File: src/rtl/led_pkg.sv
// Shared constants and types for the multi-channel LED PWM driver.
package led_pkg;
  localparam int CFG_CHAN_W = 4;
  localparam int MODE_W     = 3;

  typedef enum logic [MODE_W-1:0] {
    LED_OFF     = 3'd0,
    LED_ON      = 3'd1,
    LED_PWM     = 3'd2,
    LED_BLINK   = 3'd3,
    LED_BREATHE = 3'd4
  } led_mode_t;
endpackage

File: src/rtl/led_pwm_ctrl_if.sv
// Configuration write port of the LED driver.
// valid/ready: a write transfers on every clock edge where cfg_valid && cfg_ready;
// the master holds chan/mode/duty stable while cfg_valid is high.
interface led_pwm_ctrl_if #(
  parameter int PWM_BITS = 8
);
  import led_pkg::*;

  logic                  cfg_valid;
  logic                  cfg_ready;
  logic [CFG_CHAN_W-1:0] cfg_chan;
  logic [MODE_W-1:0]     cfg_mode;
  logic [PWM_BITS-1:0]   cfg_duty;

  modport master (output cfg_valid, cfg_chan, cfg_mode, cfg_duty, input cfg_ready);
  modport slave  (input cfg_valid, cfg_chan, cfg_mode, cfg_duty, output cfg_ready);
endinterface

File: src/rtl/led_pwm_channel.sv
// One LED channel: shadow/active config, breathe scaling, duty compare and pin flop.
module led_pwm_channel
  import led_pkg::*;
#(
  parameter int PWM_BITS   = 8,
  parameter int BLINK_BITS = 9,
  parameter int ACTIVE_LOW = 1
) (
  input  logic                  clk,
  input  logic                  rst,
  input  logic                  wr,
  input  logic [MODE_W-1:0]     wr_mode,
  input  logic [PWM_BITS-1:0]   wr_duty,
  input  logic                  bound,
  input  logic [PWM_BITS-1:0]   pwm_cnt,
  input  logic [BLINK_BITS-1:0] blink_cnt,
  output logic                  led
);
  localparam logic POL = (ACTIVE_LOW != 0);
  // A short blink counter is left-aligned so the ramp still spans a full blink cycle.
  localparam int RW = (BLINK_BITS > PWM_BITS) ? BLINK_BITS : PWM_BITS + 1;

  led_mode_t             shadow_mode, act_mode;
  logic [PWM_BITS-1:0]   shadow_duty, act_duty;
  logic [RW-1:0]         ext;
  logic [PWM_BITS:0]     r;
  logic [PWM_BITS-1:0]   ramp;
  logic [2*PWM_BITS-1:0] prod;
  logic [PWM_BITS-1:0]   eff_duty;
  logic                  phase;
  logic                  lit;

  assign ext      = RW'(blink_cnt) << (RW - BLINK_BITS);
  assign r        = ext[RW-1 -: PWM_BITS+1];
  assign ramp     = r[PWM_BITS] ? ~r[PWM_BITS-1:0] : r[PWM_BITS-1:0];
  assign prod     = {{PWM_BITS{1'b0}}, ramp} * {{PWM_BITS{1'b0}}, act_duty};
  assign eff_duty = prod[2*PWM_BITS-1:PWM_BITS];
  assign phase    = blink_cnt[BLINK_BITS-1];

  always_comb begin
    lit = 1'b0;
    case (act_mode)
      LED_ON:      lit = 1'b1;
      LED_PWM:     lit = (act_duty > pwm_cnt);
      LED_BLINK:   lit = (act_duty > pwm_cnt) && !phase;
      LED_BREATHE: lit = (eff_duty > pwm_cnt);
      default:     lit = 1'b0;
    endcase
  end

  // On a write coinciding with bound, active takes the pre-write shadow.
  always_ff @(posedge clk) begin
    if (rst) begin
      shadow_mode <= LED_OFF;
      shadow_duty <= '0;
      act_mode    <= LED_OFF;
      act_duty    <= '0;
      led         <= POL;
    end else begin
      if (wr) begin
        shadow_mode <= led_mode_t'(wr_mode);
        shadow_duty <= wr_duty;
      end
      if (bound) begin
        act_mode <= shadow_mode;
        act_duty <= shadow_duty;
      end
      led <= lit ^ POL;
    end
  end
endmodule

File: src/rtl/led_pwm_ctrl.sv
// Multi-channel LED driver: shared prescaler/PWM/blink counters, config decode, channel array.
module led_pwm_ctrl
  import led_pkg::*;
#(
  parameter int CHANNELS   = 3,
  parameter int PWM_BITS   = 8,
  parameter int PRESCALE   = 188,
  parameter int BLINK_BITS = 9,
  parameter int ACTIVE_LOW = 1
) (
  input  logic                clk48,
  input  logic                rst,
  led_pwm_ctrl_if.slave       cfg,
  output logic [CHANNELS-1:0] led,
  output logic                period_stb
);
  localparam int PRE_W = (PRESCALE > 1) ? $clog2(PRESCALE) : 1;

  logic [PRE_W-1:0]      pre_cnt;
  logic [PWM_BITS-1:0]   pwm_cnt;
  logic [BLINK_BITS-1:0] blink_cnt;
  logic                  rdy;
  logic                  tick;
  logic                  bound;
  logic                  accept;

  assign tick          = (pre_cnt == PRE_W'(PRESCALE - 1));
  assign bound         = tick && (pwm_cnt == '1);
  assign cfg.cfg_ready = rdy && !rst;
  assign accept        = cfg.cfg_valid && cfg.cfg_ready;

  always_ff @(posedge clk48) begin
    if (rst) begin
      pre_cnt    <= '0;
      pwm_cnt    <= '0;
      blink_cnt  <= '0;
      rdy        <= 1'b0;
      period_stb <= 1'b0;
    end else begin
      pre_cnt <= tick ? '0 : pre_cnt + PRE_W'(1);
      if (tick)  pwm_cnt   <= pwm_cnt + PWM_BITS'(1);
      if (bound) blink_cnt <= blink_cnt + BLINK_BITS'(1);
      rdy        <= 1'b1;
      period_stb <= bound;
    end
  end

  // Writes to channels at or above CHANNELS match no decoder and are dropped.
  for (genvar i = 0; i < CHANNELS; i++) begin : g_chan
    led_pwm_channel #(
      .PWM_BITS   (PWM_BITS),
      .BLINK_BITS (BLINK_BITS),
      .ACTIVE_LOW (ACTIVE_LOW)
    ) u_chan (
      .clk       (clk48),
      .rst       (rst),
      .wr        (accept && (cfg.cfg_chan == CFG_CHAN_W'(i))),
      .wr_mode   (cfg.cfg_mode),
      .wr_duty   (cfg.cfg_duty),
      .bound     (bound),
      .pwm_cnt   (pwm_cnt),
      .blink_cnt (blink_cnt),
      .led       (led[i])
    );
  end
endmodule

File: src/flat_wrapper.sv
// flat-port wrapper written by rule: the top's interface ports become plain ports
module led_pwm_ctrl_flat import led_pkg::*;
#(
  parameter int CHANNELS   = 3,
  parameter int PWM_BITS   = 8,
  parameter int PRESCALE   = 188,
  parameter int BLINK_BITS = 9,
  parameter int ACTIVE_LOW = 1
)
  (clk48, rst, led, period_stb, cfg_cfg_valid, cfg_cfg_chan, cfg_cfg_mode, cfg_cfg_duty, cfg_cfg_ready);
  led_pwm_ctrl_if #(.PWM_BITS(PWM_BITS)) cfg_i ();
  input  logic clk48;
  input  logic rst;
  output logic [CHANNELS-1:0] led;
  output logic period_stb;
  input wire logic [$bits(cfg_i.cfg_valid)-1:0] cfg_cfg_valid;
  input wire logic [$bits(cfg_i.cfg_chan)-1:0] cfg_cfg_chan;
  input wire logic [$bits(cfg_i.cfg_mode)-1:0] cfg_cfg_mode;
  input wire logic [$bits(cfg_i.cfg_duty)-1:0] cfg_cfg_duty;
  output wire logic [$bits(cfg_i.cfg_ready)-1:0] cfg_cfg_ready;
  assign cfg_i.cfg_valid = cfg_cfg_valid;
  assign cfg_i.cfg_chan = cfg_cfg_chan;
  assign cfg_i.cfg_mode = cfg_cfg_mode;
  assign cfg_i.cfg_duty = cfg_cfg_duty;
  assign cfg_cfg_ready = cfg_i.cfg_ready;
  led_pwm_ctrl #(.CHANNELS(CHANNELS), .PWM_BITS(PWM_BITS), .PRESCALE(PRESCALE), .BLINK_BITS(BLINK_BITS), .ACTIVE_LOW(ACTIVE_LOW)) u_core (.clk48(clk48), .rst(rst), .cfg(cfg_i), .led(led), .period_stb(period_stb));
endmodule
File: config.mk
export PLATFORM = ihp-sg13g2
export DESIGN_NAME = led_pwm_ctrl_flat
export DESIGN_NICKNAME = d
export VERILOG_FILES = /design/src/rtl/led_pkg.sv /design/src/rtl/led_pwm_ctrl_if.sv /design/src/rtl/led_pwm_channel.sv /design/src/rtl/led_pwm_ctrl.sv /design/src/flat_wrapper.sv
export SDC_FILE = /design/constraint.sdc
export NUM_CORES = 1
export LEC_CHECK = 0
export BUFFER_PORTS_ARGS = -buffer_cell sg13g2_buf_2
export CORE_ASPECT_RATIO = 1.75
export CORE_MARGIN = 20
export CORE_UTILIZATION = 70
export CTS_CLUSTER_DIAMETER = 30
export DETAILED_ROUTE_END_ITERATION = 16
export PLACE_DENSITY = 0.87
export RECOVER_POWER = 50
export SYNTH_ARGS = -nofsm -noshare
export SYNTH_HDL_FRONTEND = slang
export SYNTH_SLANG_ARGS = --single-unit
File: constraint.sdc
create_clock -name clk48 -period 4.9 [get_ports clk48]
set_input_delay 1.225 -clock clk48 [delete_from_list [all_inputs] [get_ports clk48]]
set_output_delay 1.225 -clock clk48 [all_outputs]
set_load 0.005 [all_outputs]
File: ihp-sg13g2_excerpts/config.mk
# Excerpt of ihp-sg13g2/config.mk
# The design's config.mk overrides what is set with ?=.
export DONT_USE_CELLS += \
sg13g2_lgcp_1 \
sg13g2_sighold \
sg13g2_slgcp_1 \
sg13g2_dfrbp_2
export MIN_ROUTING_LAYER    ?= Metal2
export MAX_ROUTING_LAYER    ?= Metal5
File: ihp-sg13g2_excerpts/tech.lef
# Excerpt of ihp-sg13g2/lef/sg13g2_tech.lef
LAYER Metal2
  TYPE ROUTING ;
  DIRECTION VERTICAL ;
  PITCH 0.48 ;
  WIDTH 0.20 ;
END Metal2
LAYER Metal3
  TYPE ROUTING ;
  DIRECTION HORIZONTAL ;
  PITCH 0.42 ;
  WIDTH 0.20 ;
END Metal3
LAYER Metal4
  TYPE ROUTING ;
  DIRECTION VERTICAL ;
  PITCH 0.48 ;
  WIDTH 0.20 ;
END Metal4
LAYER Metal5
  TYPE ROUTING ;
  DIRECTION HORIZONTAL ;
  PITCH 0.42 ;
  WIDTH 0.20 ;
END Metal5
# Excerpt of ihp-sg13g2/lef/sg13g2_stdcell.lef
SITE CoreSite
  CLASS CORE ;
  SIZE 0.48 BY 3.78 ;
END CoreSite
File: ihp-sg13g2_excerpts/setRC.tcl
# Excerpt of ihp-sg13g2/setRC.tcl
# Resistance in kohm and capacitance in pF, per um of wire. Final timing uses extracted values instead.
set_layer_rc -layer Metal2 -resistance 2.53519E-03 -capacitance 1.69121E-04
set_layer_rc -layer Metal3 -resistance 1.54329E-03 -capacitance 1.82832E-04
set_layer_rc -layer Metal4 -resistance 6.31424E-04 -capacitance 1.66454E-04
set_layer_rc -layer Metal5 -resistance 6.84051E-04 -capacitance 8.57431E-05
set_wire_rc -signal -resistance 2.07259E-03 -capacitance 1.73072E-04
set_wire_rc -clock -resistance 2.48603E-03 -capacitance 1.44812E-04
File: ihp-sg13g2_excerpts/cells.lib
/* Parts of the Liberty data used for synthesis and timing (excerpt, values as in the source). It
   holds, for a selection of cell families, the type with the most total area after synthesis of run
   1. It also covers part of the worst setup path after synthesis of run 1. Delay tables are given
   for some arcs of that path, cut to the rows and columns near its slews and loads. Where several
   tables fit an arc's edges, the slowest sets its delay; tables that set no delay on this path are
   left out. Further tables are examples, with their first few index points only. Everything else is
   left out. */
/* ihp-sg13g2/lib/sg13g2_stdcell_typ_1p20V_25C.lib */
library (sg13g2_stdcell_typ_1p20V_25C) {
  delay_model : table_lookup;
  capacitive_load_unit (1,pf);
  leakage_power_unit : "1pW";
  time_unit : "1ns";
  voltage_unit : "1V";
  nom_temperature : 25;
  nom_voltage : 1.2;
  operating_conditions (sg13g2_stdcell_typ_1p20V_25C) {
    process : 1;
    temperature : 25;
    voltage : 1.2;
  }
  power_lut_template (POWER_7x7ds1) {
    variable_1 : input_transition_time;
    variable_2 : total_output_net_capacitance;
  }
  lu_table_template (TIMING_DELAY_7x7ds1) {
    variable_1 : input_net_transition;
    variable_2 : total_output_net_capacitance;
  }
  power_lut_template (passive_POWER_7x1ds1) {
    variable_1 : input_transition_time;
  }
  cell (sg13g2_a21oi_1) {
    area : 9.072;
    cell_leakage_power : 114.477;
    pin (Y) {
      direction : "output";
      function : "!((A1*A2)+B1)";
      max_capacitance : 0.3;
    }
    pin (A1) {
      direction : "input";
      capacitance : 0.00301392;
    }
    pin (A2) {
      direction : "input";
      capacitance : 0.00304949;
    }
    pin (B1) {
      direction : "input";
      capacitance : 0.00287829;
    }
  }
  cell (sg13g2_a221oi_1) {
    area : 14.5152;
    pin (Y) {
      direction : "output";
      function : "!((A1*A2)+(B1*B2)+C1)";
      max_capacitance : 0.3;
      timing () {
        related_pin : "B1";
        timing_sense : negative_unate;
        timing_type : combinational;
        when : "(A1 * !A2 * B2 * !C1)";
        cell_fall (TIMING_DELAY_7x7ds1) {
          index_1 ("0.0186, 0.0966");
          index_2 ("0.001, 0.0234, 0.039");
          values ( \
            "0.0456987, 0.140543, 0.204977", \
            "0.0772352, 0.182867, 0.247744" \
          );
        }
      }
    }
    pin (A1) {
      direction : "input";
      capacitance : 0.00296655;
    }
    pin (A2) {
      direction : "input";
      capacitance : 0.00300247;
    }
    pin (B1) {
      direction : "input";
      capacitance : 0.00292453;
    }
    pin (B2) {
      direction : "input";
      capacitance : 0.00302059;
    }
    pin (C1) {
      direction : "input";
      capacitance : 0.0028559;
    }
  }
  cell (sg13g2_buf_1) {
    area : 7.2576;
    pin (X) {
      direction : "output";
      function : "A";
      max_capacitance : 0.3;
      timing () {
        related_pin : "A";
        timing_sense : positive_unate;
        timing_type : combinational;
        cell_fall (TIMING_DELAY_7x7ds1) {
          index_1 ("0.0186, 0.0966");
          index_2 ("0.001, 0.0234");
          values ( \
            "0.0526983, 0.107891", \
            "0.0854813, 0.142136" \
          );
        }
      }
    }
    pin (A) {
      direction : "input";
      capacitance : 0.00226339;
    }
  }
  cell (sg13g2_dfrbpq_1) {
    area : 48.9888;
    cell_leakage_power : 510.516;
    pin (Q) {
      direction : "output";
      function : "IQ";
      max_capacitance : 0.3;
    }
    pin (CLK) {
      direction : "input";
      capacitance : 0.00276968;
      internal_power () {
        rise_power (passive_POWER_7x1ds1) {
          index_1 ("0.0186, 0.0966");
          values ( \
            "0.0110468, 0.0106605" \
          );
        }
      }
    }
    pin (D) {
      direction : "input";
      capacitance : 0.00141962;
    }
    pin (RESET_B) {
      direction : "input";
      capacitance : 0.00508666;
    }
    ff (IQ,IQN) {
      clear : "RESET_B'";
      clocked_on : "CLK";
      next_state : "D";
    }
  }
  cell (sg13g2_nand2_1) {
    area : 7.2576;
    cell_leakage_power : 81.2456;
    pin (Y) {
      direction : "output";
      function : "!(A*B)";
      max_capacitance : 0.3;
      internal_power () {
        related_pin : "B";
        rise_power (POWER_7x7ds1) {
          index_1 ("0.0186, 0.0966");
          index_2 ("0.001, 0.0234");
          values ( \
            "0.00191815, 0.00206323", \
            "0.00176814, 0.00192937" \
          );
        }
      }
    }
    pin (A) {
      direction : "input";
      capacitance : 0.00288593;
    }
    pin (B) {
      direction : "input";
      capacitance : 0.00297812;
    }
  }
  cell (sg13g2_o21ai_1) {
    area : 9.072;
    cell_leakage_power : 126.64;
    pin (Y) {
      direction : "output";
      function : "!((A1+A2)*B1)";
      max_capacitance : 0.3;
      timing () {
        related_pin : "A2";
        timing_sense : negative_unate;
        timing_type : combinational;
        cell_fall (TIMING_DELAY_7x7ds1) {
          index_1 ("0.0966, 0.174");
          index_2 ("0.001, 0.0234, 0.039");
          values ( \
            "0.0625656, 0.168741, 0.233757", \
            "0.0752713, 0.197652, 0.26575" \
          );
        }
      }
    }
    pin (A1) {
      direction : "input";
      capacitance : 0.00337155;
    }
    pin (A2) {
      direction : "input";
      capacitance : 0.0033406;
    }
    pin (B1) {
      direction : "input";
      capacitance : 0.00320963;
    }
  }
  cell (sg13g2_or4_1) {
    area : 14.5152;
    pin (X) {
      direction : "output";
      function : "(A+B+C+D)";
      max_capacitance : 0.3;
      timing () {
        related_pin : "A";
        timing_sense : positive_unate;
        timing_type : combinational;
        cell_fall (TIMING_DELAY_7x7ds1) {
          index_1 ("0.0186, 0.0966, 0.174");
          index_2 ("0.001, 0.0234");
          values ( \
            "0.186325, 0.273292", \
            "0.21251, 0.299456", \
            "0.231399, 0.318971" \
          );
        }
      }
    }
    pin (A) {
      direction : "input";
      capacitance : 0.00258785;
    }
    pin (B) {
      direction : "input";
      capacitance : 0.00249715;
    }
    pin (C) {
      direction : "input";
      capacitance : 0.00246439;
    }
    pin (D) {
      direction : "input";
      capacitance : 0.00238229;
    }
  }
  cell (sg13g2_xnor2_1) {
    area : 14.5152;
    cell_leakage_power : 194.767;
    pin (Y) {
      direction : "output";
      function : "!(A^B)";
      max_capacitance : 0.3;
      timing () {
        related_pin : "A";
        timing_sense : non_unate;
        timing_type : combinational;
        cell_rise (TIMING_DELAY_7x7ds1) {
          index_1 ("0.174, 0.3294, 0.6408");
          index_2 ("0.001, 0.0234");
          values ( \
            "0.0990472, 0.246367", \
            "0.12188, 0.295512", \
            "0.150674, 0.374493" \
          );
        }
      }
    }
    pin (A) {
      direction : "input";
      capacitance : 0.00562179;
    }
    pin (B) {
      direction : "input";
      capacitance : 0.00508831;
    }
  }
}
* The excerpt's cells in the synthesized netlist of run 1
** Instances and area
- dfrbpq_1 :: number 96, area of all instances 4702.9 um^2
- nand2_1 :: number 350, area of all instances 2540.2 um^2
- xnor2_1 :: number 170, area of all instances 2467.6 um^2
- a21oi_1 :: number 220, area of all instances 1995.8 um^2
- o21ai_1 :: number 171, area of all instances 1551.3 um^2
- buf_1 :: number 181, area of all instances 1313.6 um^2
- a221oi_1 :: number 46, area of all instances 667.7 um^2
- or4_1 :: number 3, area of all instances 43.5 um^2
- types not in the excerpt (29) :: number 944, area of all instances 9580.3 um^2
- total :: number 2181, area of all instances 24863.0 um^2

* Slew, load and delay along the worst setup path after synthesis of run 1
No wires, ideal clock.
** Start of the path
- Path type :: register to register
- Launch clock arrival :: 0.0000 ns
** Arcs
- dfrbpq_1 :: pins CLK to Q, edges rise to rise, input slew 0.0000 ns, fanout 1, load capacitance 0.0173 pF, arc delay 0.1948 ns
- buf_16 :: pins A to X, edges rise to rise, input slew 0.0798 ns, fanout 10, load capacitance 0.0489 pF, arc delay 0.0951 ns
- buf_16 :: pins A to X, edges rise to rise, input slew 0.0288 ns, fanout 10, load capacitance 0.0458 pF, arc delay 0.0698 ns
- xor2_1 :: pins B to X, edges rise to rise, input slew 0.0258 ns, fanout 1, load capacitance 0.0027 pF, arc delay 0.0873 ns
- buf_2 :: pins A to X, edges rise to rise, input slew 0.0527 ns, fanout 7, load capacitance 0.0272 pF, arc delay 0.1129 ns
- nand2_1 :: pins B to Y, edges rise to fall, input slew 0.0668 ns, fanout 1, load capacitance 0.0030 pF, arc delay 0.0591 ns
- a221oi_1 :: pins A2 to Y, edges fall to rise, input slew 0.0395 ns, fanout 2, load capacitance 0.0088 pF, arc delay 0.1966 ns
- xnor2_1 :: pins A to Y, edges rise to rise, input slew 0.1790 ns, fanout 3, load capacitance 0.0145 pF, arc delay 0.1890 ns
- xor2_1 :: pins A to X, edges rise to rise, input slew 0.1592 ns, fanout 2, load capacitance 0.0066 pF, arc delay 0.1620 ns
- o21ai_1 :: pins A1 to Y, edges rise to fall, input slew 0.0930 ns, fanout 2, load capacitance 0.0060 pF, arc delay 0.0948 ns
- a221oi_1 :: pins B1 to Y, edges fall to rise, input slew 0.0614 ns, fanout 1, load capacitance 0.0052 pF, arc delay 0.1482 ns
- xor2_1 :: pins B to X, edges rise to rise, input slew 0.1360 ns, fanout 3, load capacitance 0.0089 pF, arc delay 0.1632 ns
- [... 4 more ...]
- and2_1 :: pins A to X, edges fall to fall, input slew 0.0606 ns, fanout 1, load capacitance 0.0022 pF, arc delay 0.0776 ns
- buf_1 :: pins A to X, edges fall to fall, input slew 0.0198 ns, fanout 3, load capacitance 0.0090 pF, arc delay 0.0729 ns
- nand3_1 :: pins B to Y, edges fall to rise, input slew 0.0377 ns, fanout 1, load capacitance 0.0031 pF, arc delay 0.0426 ns
- a21oi_1 :: pins A2 to Y, edges rise to fall, input slew 0.0475 ns, fanout 1, load capacitance 0.0026 pF, arc delay 0.0612 ns
- or4_1 :: pins A to X, edges fall to fall, input slew 0.0390 ns, fanout 2, load capacitance 0.0060 pF, arc delay 0.2126 ns
- o21ai_1 :: pins A2 to Y, edges fall to rise, input slew 0.0517 ns, fanout 1, load capacitance 0.0029 pF, arc delay 0.0848 ns
- nand2_1 :: pins A to Y, edges rise to fall, input slew 0.0705 ns, fanout 1, load capacitance 0.0030 pF, arc delay 0.0546 ns
- a221oi_1 :: pins B2 to Y, edges fall to rise, input slew 0.0392 ns, fanout 1, load capacitance 0.0035 pF, arc delay 0.1376 ns
- o21ai_1 :: pins A2 to Y, edges rise to fall, input slew 0.1145 ns, fanout 1, load capacitance 0.0031 pF, arc delay 0.0759 ns
- o21ai_1 :: pins B1 to Y, edges fall to rise, input slew 0.0425 ns, fanout 2, load capacitance 0.0058 pF, arc delay 0.0513 ns
- a21o_1 :: pins A1 to X, edges rise to rise, input slew 0.0992 ns, fanout 1, load capacitance 0.0029 pF, arc delay 0.1236 ns
- a221oi_1 :: pins B1 to Y, edges rise to fall, input slew 0.0298 ns, fanout 1, load capacitance 0.0014 pF, arc delay 0.0521 ns
** At the end point
- Arrival :: 3.0051 ns
- Required time :: 4.7663 ns
- Slack :: 1.7612 ns

==> results of run 1 <==
power by group through the flow:
stage / logic, mW / registers, mW / clock network (mW)
2_1_floorplan: 0.0184 / 1.07 / 0
3_3_place_gp: 0.0286 / 1.07 / 0
3_5_place_dp: 0.0291 / 1.07 / 0
4_1_cts: 0.0295 / 1.06 / 0.735
5_1_grt: 0.0358 / 1.06 / 0.775
6_report: 0.0320 / 1.06 / 0.735
kinds of logic (layout without fill, tap and decap cells):
group,after synthesis,count (layout),synth area share
xor gates and xnor gates,243,243,0.142
muxes,32,32,0.0234
and+or+nand+nor,896,896,0.300
buffers and inverters,328,295,0.107
other,1,96,0.000292
AOI/OAI and AO/OA,585,585,0.239
DFF,96,96,0.189
routing by layer:
layer / vias to the layer above / track usage
Metal5: - / 0
Metal4: 26 / 0.0395
Metal3: 1372 / 0.169
Metal2: 7041 / 0.420
Metal1: 7435 / -
metrics by stage:
stage / power [mW] / worst slack (ns) / hold slack, ns / area (sq um) / std cells
4_1_cts: 1.83 / 0.756 / 0.287 / 25500 / 2243
2_1_floorplan: 1.09 / 1.76 / 0.253 / 25600 / 2276
3_3_place_gp: 1.10 / 0.914 / 0.264 / 24800 / 2218
3_5_place_dp: 1.10 / 0.779 / 0.279 / 24800 / 2218
6_report: 1.83 / 0.644 / 0.285 / 25500 / 2243
5_1_grt: 1.87 / 0.345 / 0.298 / 25500 / 2243
cells in the mapped netlist (27+ instances only):
library cell / instances / share of area
sg13g2_a21o_1: 55 / 0.028
sg13g2_a21oi_1: 220 / 0.080
sg13g2_a221oi_1: 46 / 0.027
sg13g2_a22oi_1: 90 / 0.039
sg13g2_and2_1: 67 / 0.024
sg13g2_buf_1: 181 / 0.053
sg13g2_buf_2: 57 / 0.021
sg13g2_dfrbpq_1: 96 / 0.19
sg13g2_inv_1: 68 / 0.015
sg13g2_mux2_1: 32 / 0.023
sg13g2_nand2_1: 350 / 0.10
sg13g2_nand2b_1: 47 / 0.017
sg13g2_nand3_1: 86 / 0.031
sg13g2_nor2_1: 162 / 0.047
sg13g2_nor2b_1: 46 / 0.017
sg13g2_nor3_1: 28 / 0.010
sg13g2_o21ai_1: 171 / 0.062
sg13g2_or2_1: 27 / 0.0099
sg13g2_xnor2_1: 170 / 0.099
sg13g2_xor2_1: 73 / 0.043
worst max-delay path, delay by kind of cell, from the launching register on:
family                    cells  cell delay, ns
and+or+nand+nor               6            0.54
DFF                           1            0.30
buffers and inverters         2            0.48
xor gates and xnor gates      4            0.98
AOI/OAI and AO/OA            12            1.80
layout make-up:
| class | instances | area, sq um | area share |
|---|---|---|---|
| Tie cell | 96 | 697 | 0.0273 |
| Inverter | 70 | 385 | 0.0151 |
| Multi-Input combinational cell | 1756 | 17500 | 0.685 |
| Clock buffer | 25 | 764 | 0.0299 |
| Timing Repair Buffer | 200 | 1480 | 0.0581 |
| Sequential cell | 96 | 4700 | 0.184 |
worst paths after layout:
path / start / cells past startpoint / endpoint
setup / recovery: u_core.blink_cnt[8] / 24 / u_core.g_chan[2].u_chan.led
hold / removal: u_core.pre_cnt[0] / 1 / u_core.pre_cnt[0]
setup reg to reg: u_core.blink_cnt[8] / 24 / u_core.g_chan[2].u_chan.led
hold reg to reg: u_core.pre_cnt[0] / 1 / u_core.pre_cnt[0]
flip-flops by register name, summed over array words and instances, names as in the netlist:
name,cells
u_core.period_stb,1
u_core.pwm_cnt,8
u_core.pre_cnt,8
u_core.g_chan.u_chan.act_mode,9
u_core.blink_cnt,9
u_core.g_chan.u_chan.shadow_mode,9
u_core.g_chan.u_chan.act_duty,24
u_core.g_chan.u_chan.shadow_duty,24
u_core.rdy,1
u_core.g_chan.u_chan.led,3
==> results.md, run 1 <==
Timing:
- The worst pin sits at a relative slew slack of 0.774.
- The minimum clock period is roughly 4.3 ns.
- The clock skew after layout is 0.00762 ns.
- The actual transition at the worst max-transition pin is 0.566 ns.
- Dividing the final minimum period by the clock period gives 0.868.
- Based on the critical path, the design can be clocked at up to 235 MHz.
- Adding up every negative setup slack in the final design gives 0 ns.
- The max-fanout violation count is 0.
- The final hold violation count is 0.
- Setup repair after global routing left no endpoint under its margin.
- The number of slew-limit violations in the final report is 0.
- The setup violation total in the final timing report is 0.

Cells and area:
- In the layout the commonest cells are sg13g2_nand2_1 (350), sg13g2_a21oi_1 (220), sg13g2_buf_1 (182), sg13g2_o21ai_1 (171), sg13g2_xnor2_1 (170).
- The number of antenna diodes is 0.
- In the final layout, the share of cells above drive strength 1 is 0.0254.
- From synthesis to final layout, the design area changed by 2.69%.
- In the final design database the tool counted 2263 nets.
- The library cell used most frequently in the layout, excluding fill and tap cells, is sg13g2_nand2_1.
- The filler cell count in the final layout is between 1.5k and 2k.
- Measured on the finished design, the core utilization comes to 0.731.

Pwr:
- VDD sags by at most 4.05 mV.
- In this run the power spent charging and discharging nets is approximately 0.27 mW.
- The analysis attributes to cell leakage a power of a little under 700 nW.
- The share of total power dissipated in combinational logic is 0.018.
- The switching share of total power is 0.147.
- The total power density per cell area is 71.6 nW/um^2.
- The share of total power dissipated in sequential elements is 0.581.
- The proportion of power drawn by the clock network is 0.402.
- Cell internal power was estimated by the tool at about 1.6 mW.

Die:
- From left edge to right edge, the die measures roughly 180 um.
- 23 I/O pins were placed.
- After floorplanning, the core was sized to cover 34900 sq um.
- The cell row count is 65.
- The initial core utilization is 0.712.
- The number of tap instances is 0.
- The die covers 52800 sq um.
- The height of the die is 289 um.

Route:
- The total wirelength of the detailed-routed design is around 60000 um.
- The detailed router finished its first iteration with 1498 violations.
- Wire segments on Metal3 add up to 19900 um in the final route.
- The wire length on Metal4 is 11500 um.
- The number of vias in the routed layout is ~16k.
- The mean routed wirelength per cell is 26.6 um.
- Dividing the detail-routed via count by the number of cells gives 7.08.
- The first-pass iteration count of the detailed router is 5.
- The wire length on Metal2 is 28200 um.
- In this run the remaining antenna-violating nets after routing total 0.
- The top metal layer carrying routed signals is Metal5.
- In the routed design, unresolved DRC markers number 0.

Synthesis:
- For this run, the number of Yosys warnings is 1.
- The most used flip-flop cell after synthesis is sg13g2_dfrbpq_1.
- The share of the Yosys chip area taken by registers is 0.189.
- After synthesis, the netlist uses 37 different library cells.
- The register bit count reported by yosys is 96.
- After synthesis, the mean cell area works out to 11.4 sq um.
- The post-synthesis instance area is about 25000 sq um.
- Synthesis handed over a netlist of about 2.2k instances.

Clocking:
- The number of instances resized during post-cts repair is 0.
- TritonCTS built the clock tree.
- The maximum clock path buffer count is 3.
- The post-CTS setup buffer count is 0.
- The H-tree was split into 4 levels.
- The clock drives 96 sinks.
- The total clock buffers created by CTS is 25.
- After clock tree synthesis, the flow added hold-fix buffers numbering 0.
- Clock-pin slew was measured on the worst setup and hold paths at roughly 0.030 ns.
- The buffer cell driving the clock tree root is sg13g2_buf_8.
- The clock insertion delay at the later pin of the skew report is approximately 0.29 ns.

Global routing:
- The maximum number of pins on one net before global-route repair is 9.
- The via count of the first global-routing pass is 13.6k.
- The wire length of the first global-routing pass is approximately 90000 um.
- The total overflow reported by the global router is 0.
- The global-route total usage across every layer is 0.149.
- The number of antenna violations at the first check in global routing is 0.

Setup path:
- The cell with the biggest individual delay on the critical path is sg13g2_xor2_1.
- Walking the worst path, the cells encountered are buf_1 -> xor2_1 -> buf_1 -> nand2_1 -> a221oi_1 -> xnor2_1 -> xor2_1 -> o21ai_1 -> a221oi_1 -> xor2_1 -> nor2_1 -> a221oi_1 -> o21ai_1 -> nand3_1 -> a21oi_2 -> o21ai_1 -> a21oi_1 -> nor3_1 -> o21ai_1 -> nand2_1 -> and2_1 -> a21oi_1 -> a21o_1 -> a221oi_1.
- STA classifies the critical path startpoint as a register.
- The delay of the slowest cell on the worst path is between 0.3 and 0.4 ns.
- The worst path required time is 5.04 ns.
- Across all register-to-register paths, the minimum setup slack is 0.64 ns.
- The critical path in this run is classified as register to register.
- Along the worst path, the maximum fanout reaches 8.
- For the worst setup path, the data arrival time is 4.40 ns.
- The type of element capturing the critical path is a register.

Place:
- At the end of routability-driven placement, the weighted congestion stood at between 0.5 and 0.6.
- Detailed placement ended at an HPWL of ~48000 um.
- Input and output buffers added on the ports amount to 22.

Min path:
- The path class of the tightest hold or removal check is register to register.

Run:
- The tool flagged a number of max-cap violations equal to 0.

Outcome:
- The run finished with clean final reports.
No activity file was read; power rests on OpenSTA's default activity.
==> run 2, diff against run 1 <==
- PLACE_DENSITY: 0.87 -> 0.88
==> results.md, run 2 (synthesized netlist as in run 1, its figures left out) <==
Global routing:
- The via count of the first global-routing pass is 14.0k (was 13.6k).
- The total overflow reported by the global router is 0 (unchanged).
- The global routing's busiest layer is Metal2 (unchanged).
- The maximum number of pins on one net before global-route repair came to 9 (unchanged).
- The wire length of the first global-routing pass is 92900 um (was 92500 um).
- The global-route total usage across every layer was 0.150 (was 0.149).
- The number of antenna violations at the first check in global routing came to 0 (unchanged).
- The fraction of Metal4 tracks used by global routing is 0.0630 (was 0.0395).
- The global routing Metal2 resource utilization is 0.405 (was 0.420).
- The Metal3 usage in global routing was 0.167 (was 0.169).

Clocking:
- The total clock buffers created by CTS is 25 (unchanged).
- The clock insertion delay at the later pin of the skew report is 0.29 ns (about the same).
- The number of instances resized during post-cts repair is 0 (unchanged).
- The buffer cell driving the clock tree root is sg13g2_buf_8 (unchanged).
- The clock-pin transition on the worst setup and hold timing paths is 0.03 ns (about the same).
- The clock sink total came to 96 (unchanged).
- The number of H-tree levels is 4 (unchanged).
- The TritonCTS clock tree was built (unchanged).
- The post-CTS setup buffer count came to 0 (unchanged).
- The maximum clock path buffer count is 3 (unchanged).
- The post-cts hold buffer count came to 0 (unchanged).

Timing:
- The setup violation total in the final timing report is 0 (unchanged).
- The final hold violation count is 0 (unchanged).
- The number of slew-limit violations in the final report is 0 (unchanged).
- The minimum clock period came to 4.33 ns (was 4.26 ns).
- The max-fanout violation count is 0 (unchanged).
- The achievable frequency is 231 MHz (was 235 MHz).
- The normalized max-slew margin came to 0.749 (was 0.774).
- The actual transition at the worst max-transition pin is 0.629 ns (was 0.566 ns).
- The worst hold margin is 0.293 ns (was 0.285 ns).
- The setup total negative slack is 0 ns (unchanged).
- The fraction of the cycle the final worst path needs is 0.884 (was 0.868).
- The clock skew after layout is 0.00487 ns (was 0.00762 ns).
- Unrepaired setup endpoints after global routing: no (unchanged).

Route:
- The first-iteration detailed-routing DRC count is 1744 (was 1498).
- The DRC violations left was 0 (unchanged).
- The count of antenna-violating nets left after detailed routing came to 0 (unchanged).
- The mean number of vias per cell is 7.08 (about the same).
- The mean routed wirelength per cell was 27.0 um (was 26.6 um).
- The total wirelength of the detailed-routed design is 60600 um (was 59700 um).
- The first-pass iteration count of the detailed router came to 5 (unchanged).
- The number of vias in the routed layout is 15.9k (about the same).

Die:
- The die footprint was 52800 sq um (unchanged).
- The cell row count came to 65 (unchanged).
- The I/O pin count is 23 (unchanged).
- The width of the chip came to 182 um (unchanged).
- The number of tap instances came to 0 (unchanged).
- The height of the die is 289 um (unchanged).
- The initial core utilization is 0.712 (unchanged).
- The core region area was 34900 sq um (unchanged).

Cells and area:
- The share of final-layout standard cells stronger than drive strength 1 was 0.0249 (was 0.0254).
- The most common cell after layout, fill and taps aside is sg13g2_nand2_1 (unchanged).
- The layout net count is 2265 (was 2263).
- Largest registers: u_core.g_chan.u_chan.act_duty (24), u_core.g_chan.u_chan.shadow_duty (24) (unchanged).
- The number of antenna diodes is 0 (unchanged).
- The area added between synthesis and finish was 2.74% (was 2.69%).
- Most frequent cells in the layout: sg13g2_nand2_1 (350), sg13g2_a21oi_1 (220), sg13g2_buf_1 (185), sg13g2_o21ai_1 (171), sg13g2_xnor2_1 (170) (was sg13g2_nand2_1 (350), sg13g2_a21oi_1 (220), sg13g2_buf_1 (182), sg13g2_o21ai_1 (171), sg13g2_xnor2_1 (170)).
- The final instance area is 25500 sq um (about the same).

Place:
- The cell area reported after detailed placement was 24800 sq um (about the same).
- The count of buffers from port buffering is 22 (unchanged).
- The final HPWL from detailed placement was 48800 um (was 48300 um).
- The routability-driven placement congestion ratio is 0.553 (was 0.563).

Setup path:
- The type of element capturing the critical path is a register (unchanged).
- The element type at the critical path start is a register (unchanged).
- The data arrival time of the critical path came to 4.46 ns (was 4.40 ns).
- The worst path required time is 5.03 ns (was 5.04 ns).
- The classification of the worst setup path is register to register (unchanged).
- The top fanout value on the critical path came to 8 (unchanged).

Pwr:
- The static leakage power is 694 nW (was 682 nW).
- The proportion of power drawn by the clock network was 0.402 (about the same).
- The switching share of total power is 0.148 (was 0.147).
- The total power density per cell area is 71.7 nW/um^2 (was 71.6 nW/um^2).
- The maximum VDD drop is 2.02 mV (was 4.05 mV).
- The internal power summed over all cells is 1.56 mW (about the same).
- The portion of total power attributed to sequential cells is 0.580 (was 0.581).
- The reported net switching power was 0.272 mW (was 0.270 mW).
- The part of the total power dissipated in combinational logic was 0.017 (was 0.018).

Min path:
- The class of the worst hold path is register to register (unchanged).

Outcome:
- Status: completed (unchanged).

Run:
- The max-capacitance violation count is 0 (unchanged).
-- run 2: cell types whose count changed in the layout (fill, tap and decap cells not counted), sizes merged --
cell	delta
buf	+2
-- run 2: stage by stage --
| step | cells | util | power (mW) | setup WS, ns |
|---|---|---|---|---|
| after detailed placement | 2220 | 0.710 | 1.10 | 0.722 |
| after global routing | 2245 | 0.732 | 1.86 | 0.233 |
| after CTS | 2245 | 0.732 | 1.83 | 0.700 |
| final | 2245 | 0.732 | 1.83 | 0.570 |
| after floorplan | 2276 | - | 1.09 | 1.76 |
| after global placement | 2220 | 0.710 | 1.10 | 0.894 |
-- run 2: metal layers --
metal	vias up	wire, um
Metal5	-	93
Metal4	24	12500
Metal3	1401	19900
Metal2	7029	28200
Metal1	7431	-
-- run 2: power groups by stage --
stage,combinational (mW),sequential [mW],clock [mW]
floorplan,0.0184,1.07,0
global placement,0.0285,1.07,0
detailed placement,0.0291,1.07,0
CTS,0.0298,1.06,0.735
global route,0.0356,1.06,0.766
finish,0.0319,1.06,0.737
-- run 2: path summary, 6_finish.rpt --
kind / cells past startpoint / slack [ns] / startpoint / endpoint
min: 1 / 0.29 / u_core.pre_cnt[0] / u_core.pre_cnt[0]
max: 25 / 0.57 / u_core.blink_cnt[8] / u_core.g_chan[2].u_chan.led
max reg2reg: 25 / 0.57 / u_core.blink_cnt[8] / u_core.g_chan[2].u_chan.led
min reg2reg: 1 / 0.29 / u_core.pre_cnt[0] / u_core.pre_cnt[0]
-- run 2: cell type report --
type                       instances  area, sq um
sequential                        96         4700
clock buffer                      25          764
timing repair buffer             202         1500
multi-input combinational       1756        17500
fill                            1720         9360
tie                               96          697
inverter                          70          385
-- run 2: critical path, stage by stage (launching register included) --
cell and delay (ns):
sg13g2_dfrbpq_1 0.23, sg13g2_buf_1 0.18, sg13g2_buf_1 0.20, sg13g2_xor2_1 0.29, sg13g2_buf_1 0.25, sg13g2_nand2_1 0.12
sg13g2_a221oi_1 0.27, sg13g2_xnor2_1 0.26, sg13g2_xnor2_1 0.20, sg13g2_and2_1 0.12, sg13g2_a221oi_1 0.19, sg13g2_xor2_1 0.20
sg13g2_nor2_1 0.07, sg13g2_a221oi_1 0.24, sg13g2_o21ai_1 0.14, sg13g2_nand3_1 0.07, sg13g2_a21oi_2 0.10, sg13g2_nor4_1 0.18
sg13g2_nand3b_1 0.12, sg13g2_xnor2_1 0.09, sg13g2_nor2_1 0.08, sg13g2_a221oi_1 0.05, sg13g2_o21ai_1 0.13, sg13g2_o21ai_1 0.09
sg13g2_a21o_1 0.13, sg13g2_a221oi_1 0.15
==> run 3, diff against run 2 <==
--- a/config.mk
+++ b/config.mk
@@ -13,5 +13,4 @@
 export DETAILED_ROUTE_END_ITERATION = 16
 export PLACE_DENSITY = 0.88
-export RECOVER_POWER = 50
 export SYNTH_ARGS = -nofsm -noshare
 export SYNTH_HDL_FRONTEND = slang
==> constraint.sdc (replaced) <==
create_clock -name clk48 -period 4.9 [get_ports clk48]
set_input_delay 1.225 -clock clk48 [delete_from_list [all_inputs] [get_ports clk48]]
set_output_delay 1.225 -clock clk48 [all_outputs]
set_load 0.05 [all_outputs]
==> results.md, run 3 (synthesized netlist as in run 1, its figures left out) <==
Outcome:
- Status: completed (unchanged).

Cells and area:
- The number of antenna diodes is 0 (unchanged).
- The layout net count was 2265 (unchanged).
- The area added between synthesis and finish is 2.78% (was 2.74%).
- Largest registers: u_core.g_chan.u_chan.act_duty (24), u_core.g_chan.u_chan.shadow_duty (24) (unchanged).
- The final instance area is 25600 sq um (was 25500 sq um).
- The most common cell after layout, fill and taps aside is sg13g2_nand2_1 (unchanged).
- The area used by multi-input combinational logic is 17500 sq um (unchanged).
- The filler cell count in the final layout is 1716 (was 1720).
- The utilization after layout was 0.732 (about the same).
- The sequential standard cell area came to 4700 sq um (unchanged).
- The share of final-layout standard cells stronger than drive strength 1 was 0.0272 (was 0.0249).
- Most frequent cells in the layout: sg13g2_nand2_1 (350), sg13g2_a21oi_1 (220), sg13g2_buf_1 (180), sg13g2_o21ai_1 (171), sg13g2_xnor2_1 (170) (was sg13g2_nand2_1 (350), sg13g2_a21oi_1 (220), sg13g2_buf_1 (185), sg13g2_o21ai_1 (171), sg13g2_xnor2_1 (170)).

Route:
- The first-pass iteration count of the detailed router is 5 (unchanged).
- The count of antenna-violating nets left after detailed routing came to 0 (unchanged).
- The first-iteration detailed-routing DRC count came to 1673 (was 1744).
- The total wirelength of the detailed-routed design is 60400 um (was 60600 um).
- The number of vias in the routed layout is 15.9k (about the same).
- The mean number of vias per cell is 7.07 (was 7.08).
- The DRC violations left is 0 (unchanged).
- The mean routed wirelength per cell is 26.9 um (was 27.0 um).

Setup path:
- The type of element capturing the critical path is a register (unchanged).
- The top fanout value on the critical path was 8 (unchanged).
- The worst path required time is 5.03 ns (about the same).
- The data arrival time of the critical path came to 4.45 ns (was 4.46 ns).
- The classification of the worst setup path is register to register (unchanged).
- The element type at the critical path start was a register (unchanged).

Place:
- The cell area reported after detailed placement is 24800 sq um (unchanged).
- The routability-driven placement congestion ratio is 0.553 (unchanged).
- The count of buffers from port buffering is 22 (unchanged).
- The final HPWL from detailed placement is 48800 um (unchanged).

Pwr:
- The portion of total power attributed to sequential cells is 0.581 (was 0.580).
- The proportion of power drawn by the clock network is 0.401 (was 0.402).
- The static leakage power is 695 nW (was 694 nW).
- The switching share of total power is 0.147 (was 0.148).
- The reported net switching power was 0.270 mW (was 0.272 mW).
- The total power density per cell area is 71.6 nW/um^2 (was 71.7 nW/um^2).
- The internal power summed over all cells came to 1.56 mW (about the same).
- The part of the total power dissipated in combinational logic was 0.018 (was 0.017).
- The maximum VDD drop is 1.99 mV (was 2.02 mV).

Global routing:
- The via count of the first global-routing pass came to 14.0k (unchanged).
- The global-route total usage across every layer is 0.150 (unchanged).
- The wire length of the first global-routing pass is 92900 um (unchanged).
- The total overflow reported by the global router is 0 (unchanged).
- The number of antenna violations at the first check in global routing is 0 (unchanged).
- The maximum number of pins on one net before global-route repair is 9 (unchanged).

Clocking:
- The number of H-tree levels is 4 (unchanged).
- The buffer cell driving the clock tree root is sg13g2_buf_8 (unchanged).
- The maximum clock path buffer count is 3 (unchanged).
- The post-CTS setup buffer count is 0 (unchanged).
- The post-cts hold buffer count is 0 (unchanged).
- The number of instances resized during post-cts repair is 0 (unchanged).
- The clock-pin transition on the worst setup and hold timing paths came to 0.03 ns (about the same).
- The clock insertion delay at the later pin of the skew report is 0.28 ns (was 0.29 ns).
- The total clock buffers created by CTS is 25 (unchanged).
- The clock sink total is 96 (unchanged).
- The TritonCTS clock tree is built (unchanged).

Die:
- The height of the die is 289 um (unchanged).
- The I/O pin count is 23 (unchanged).
- The number of tap instances came to 0 (unchanged).
- The core region area is 34900 sq um (unchanged).
- The initial core utilization came to 0.712 (unchanged).
- The cell row count came to 65 (unchanged).
- The width of the chip is 182 um (unchanged).
- The die footprint came to 52800 sq um (unchanged).

Timing:
- The fraction of the cycle the final worst path needs is 0.882 (was 0.884).
- The setup violation total in the final timing report was 0 (unchanged).
- The final hold violation count is 0 (unchanged).
- The clock skew after layout is 0.00514 ns (was 0.00487 ns).
- The setup total negative slack was 0 ns (unchanged).
- The max-fanout violation count is 0 (unchanged).
- The achievable frequency is 231 MHz (about the same).
- The normalized max-slew margin is 0.755 (was 0.749).
- The number of slew-limit violations in the final report came to 0 (unchanged).
- Unrepaired setup endpoints after global routing: no (unchanged).
- The minimum clock period is 4.32 ns (was 4.33 ns).
- The actual transition at the worst max-transition pin is 0.615 ns (was 0.629 ns).

Min path:
- The class of the worst hold path is register to register (unchanged).

Run:
- The max-capacitance violation count is 0 (unchanged).
## run 3: changes by cell type in the layout (fill, tap and decap cells not counted)
cell	change
sg13g2_buf_1	-5
sg13g2_buf_2	+5
## run 3: stage by stage
stage	power [mW]	hold WS [ns]	instances	setup WS, ns
floorplan	1.09	0.253	2276	1.76
global placement	1.10	0.263	2220	0.894
detailed placement	1.10	0.279	2220	0.722
CTS	1.83	0.289	2245	0.700
global route	1.86	0.299	2245	0.233
finish	1.83	0.291	2245	0.579
## run 3: worst max-delay path, cell delays in order (launching register included)
cell	delay, ns
sg13g2_dfrbpq_1	0.23
sg13g2_buf_1	0.18
sg13g2_buf_1	0.20
sg13g2_xor2_1	0.29
sg13g2_buf_1	0.24
sg13g2_nand2_1	0.12
sg13g2_a221oi_1	0.28
sg13g2_xnor2_1	0.26
sg13g2_xnor2_1	0.20
sg13g2_and2_1	0.12
sg13g2_a221oi_1	0.19
sg13g2_xor2_1	0.20
sg13g2_nor2_1	0.07
sg13g2_a221oi_1	0.24
sg13g2_o21ai_1	0.14
sg13g2_nand3_1	0.07
sg13g2_a21oi_2	0.10
sg13g2_nor4_1	0.18
sg13g2_nand3b_1	0.12
sg13g2_xnor2_1	0.09
sg13g2_nor2_1	0.08
sg13g2_a221oi_1	0.05
sg13g2_o21ai_1	0.13
sg13g2_o21ai_1	0.09
sg13g2_a21o_1	0.13
sg13g2_a221oi_1	0.15
## run 3: final timing paths
check                                    startpoint                           to  slack [ns]  cells after the start
worst max-delay path            u_core.blink_cnt[8]  u_core.g_chan[2].u_chan.led        0.58                     25
worst min-delay path              u_core.pre_cnt[0]            u_core.pre_cnt[0]        0.29                      1
worst max register to register  u_core.blink_cnt[8]  u_core.g_chan[2].u_chan.led        0.58                     25
worst min register to register    u_core.pre_cnt[0]            u_core.pre_cnt[0]        0.29                      1
## run 3: final cells by class
cell class              count  share of cell area
clock buffers              25              0.0299
inverters                  70              0.0151
multi-input cells        1756               0.685
flip-flops and latches     96               0.184
tie cells                  96              0.0273
repair buffers            202              0.0589
## run 3: routing by layer
metal	part of all wire	track usage	wire, um	vias to the layer above
Metal5	0.0030	0	182	-
Metal1	-	-	-	7429
Metal2	0.46	0.405	28100	7007
Metal3	0.33	0.167	19700	1382
Metal4	0.21	0.0630	12500	44
## run 3: power groups by stage
| stage | logic, mW | registers, mW | clock network [mW] |
|---|---|---|---|
| finish | 0.0325 | 1.06 | 0.735 |
| detailed placement | 0.0298 | 1.07 | 0 |
| global route | 0.0364 | 1.06 | 0.766 |
| CTS | 0.0304 | 1.06 | 0.735 |
| floorplan | 0.0190 | 1.07 | 0 |
| global placement | 0.0292 | 1.07 | 0 |
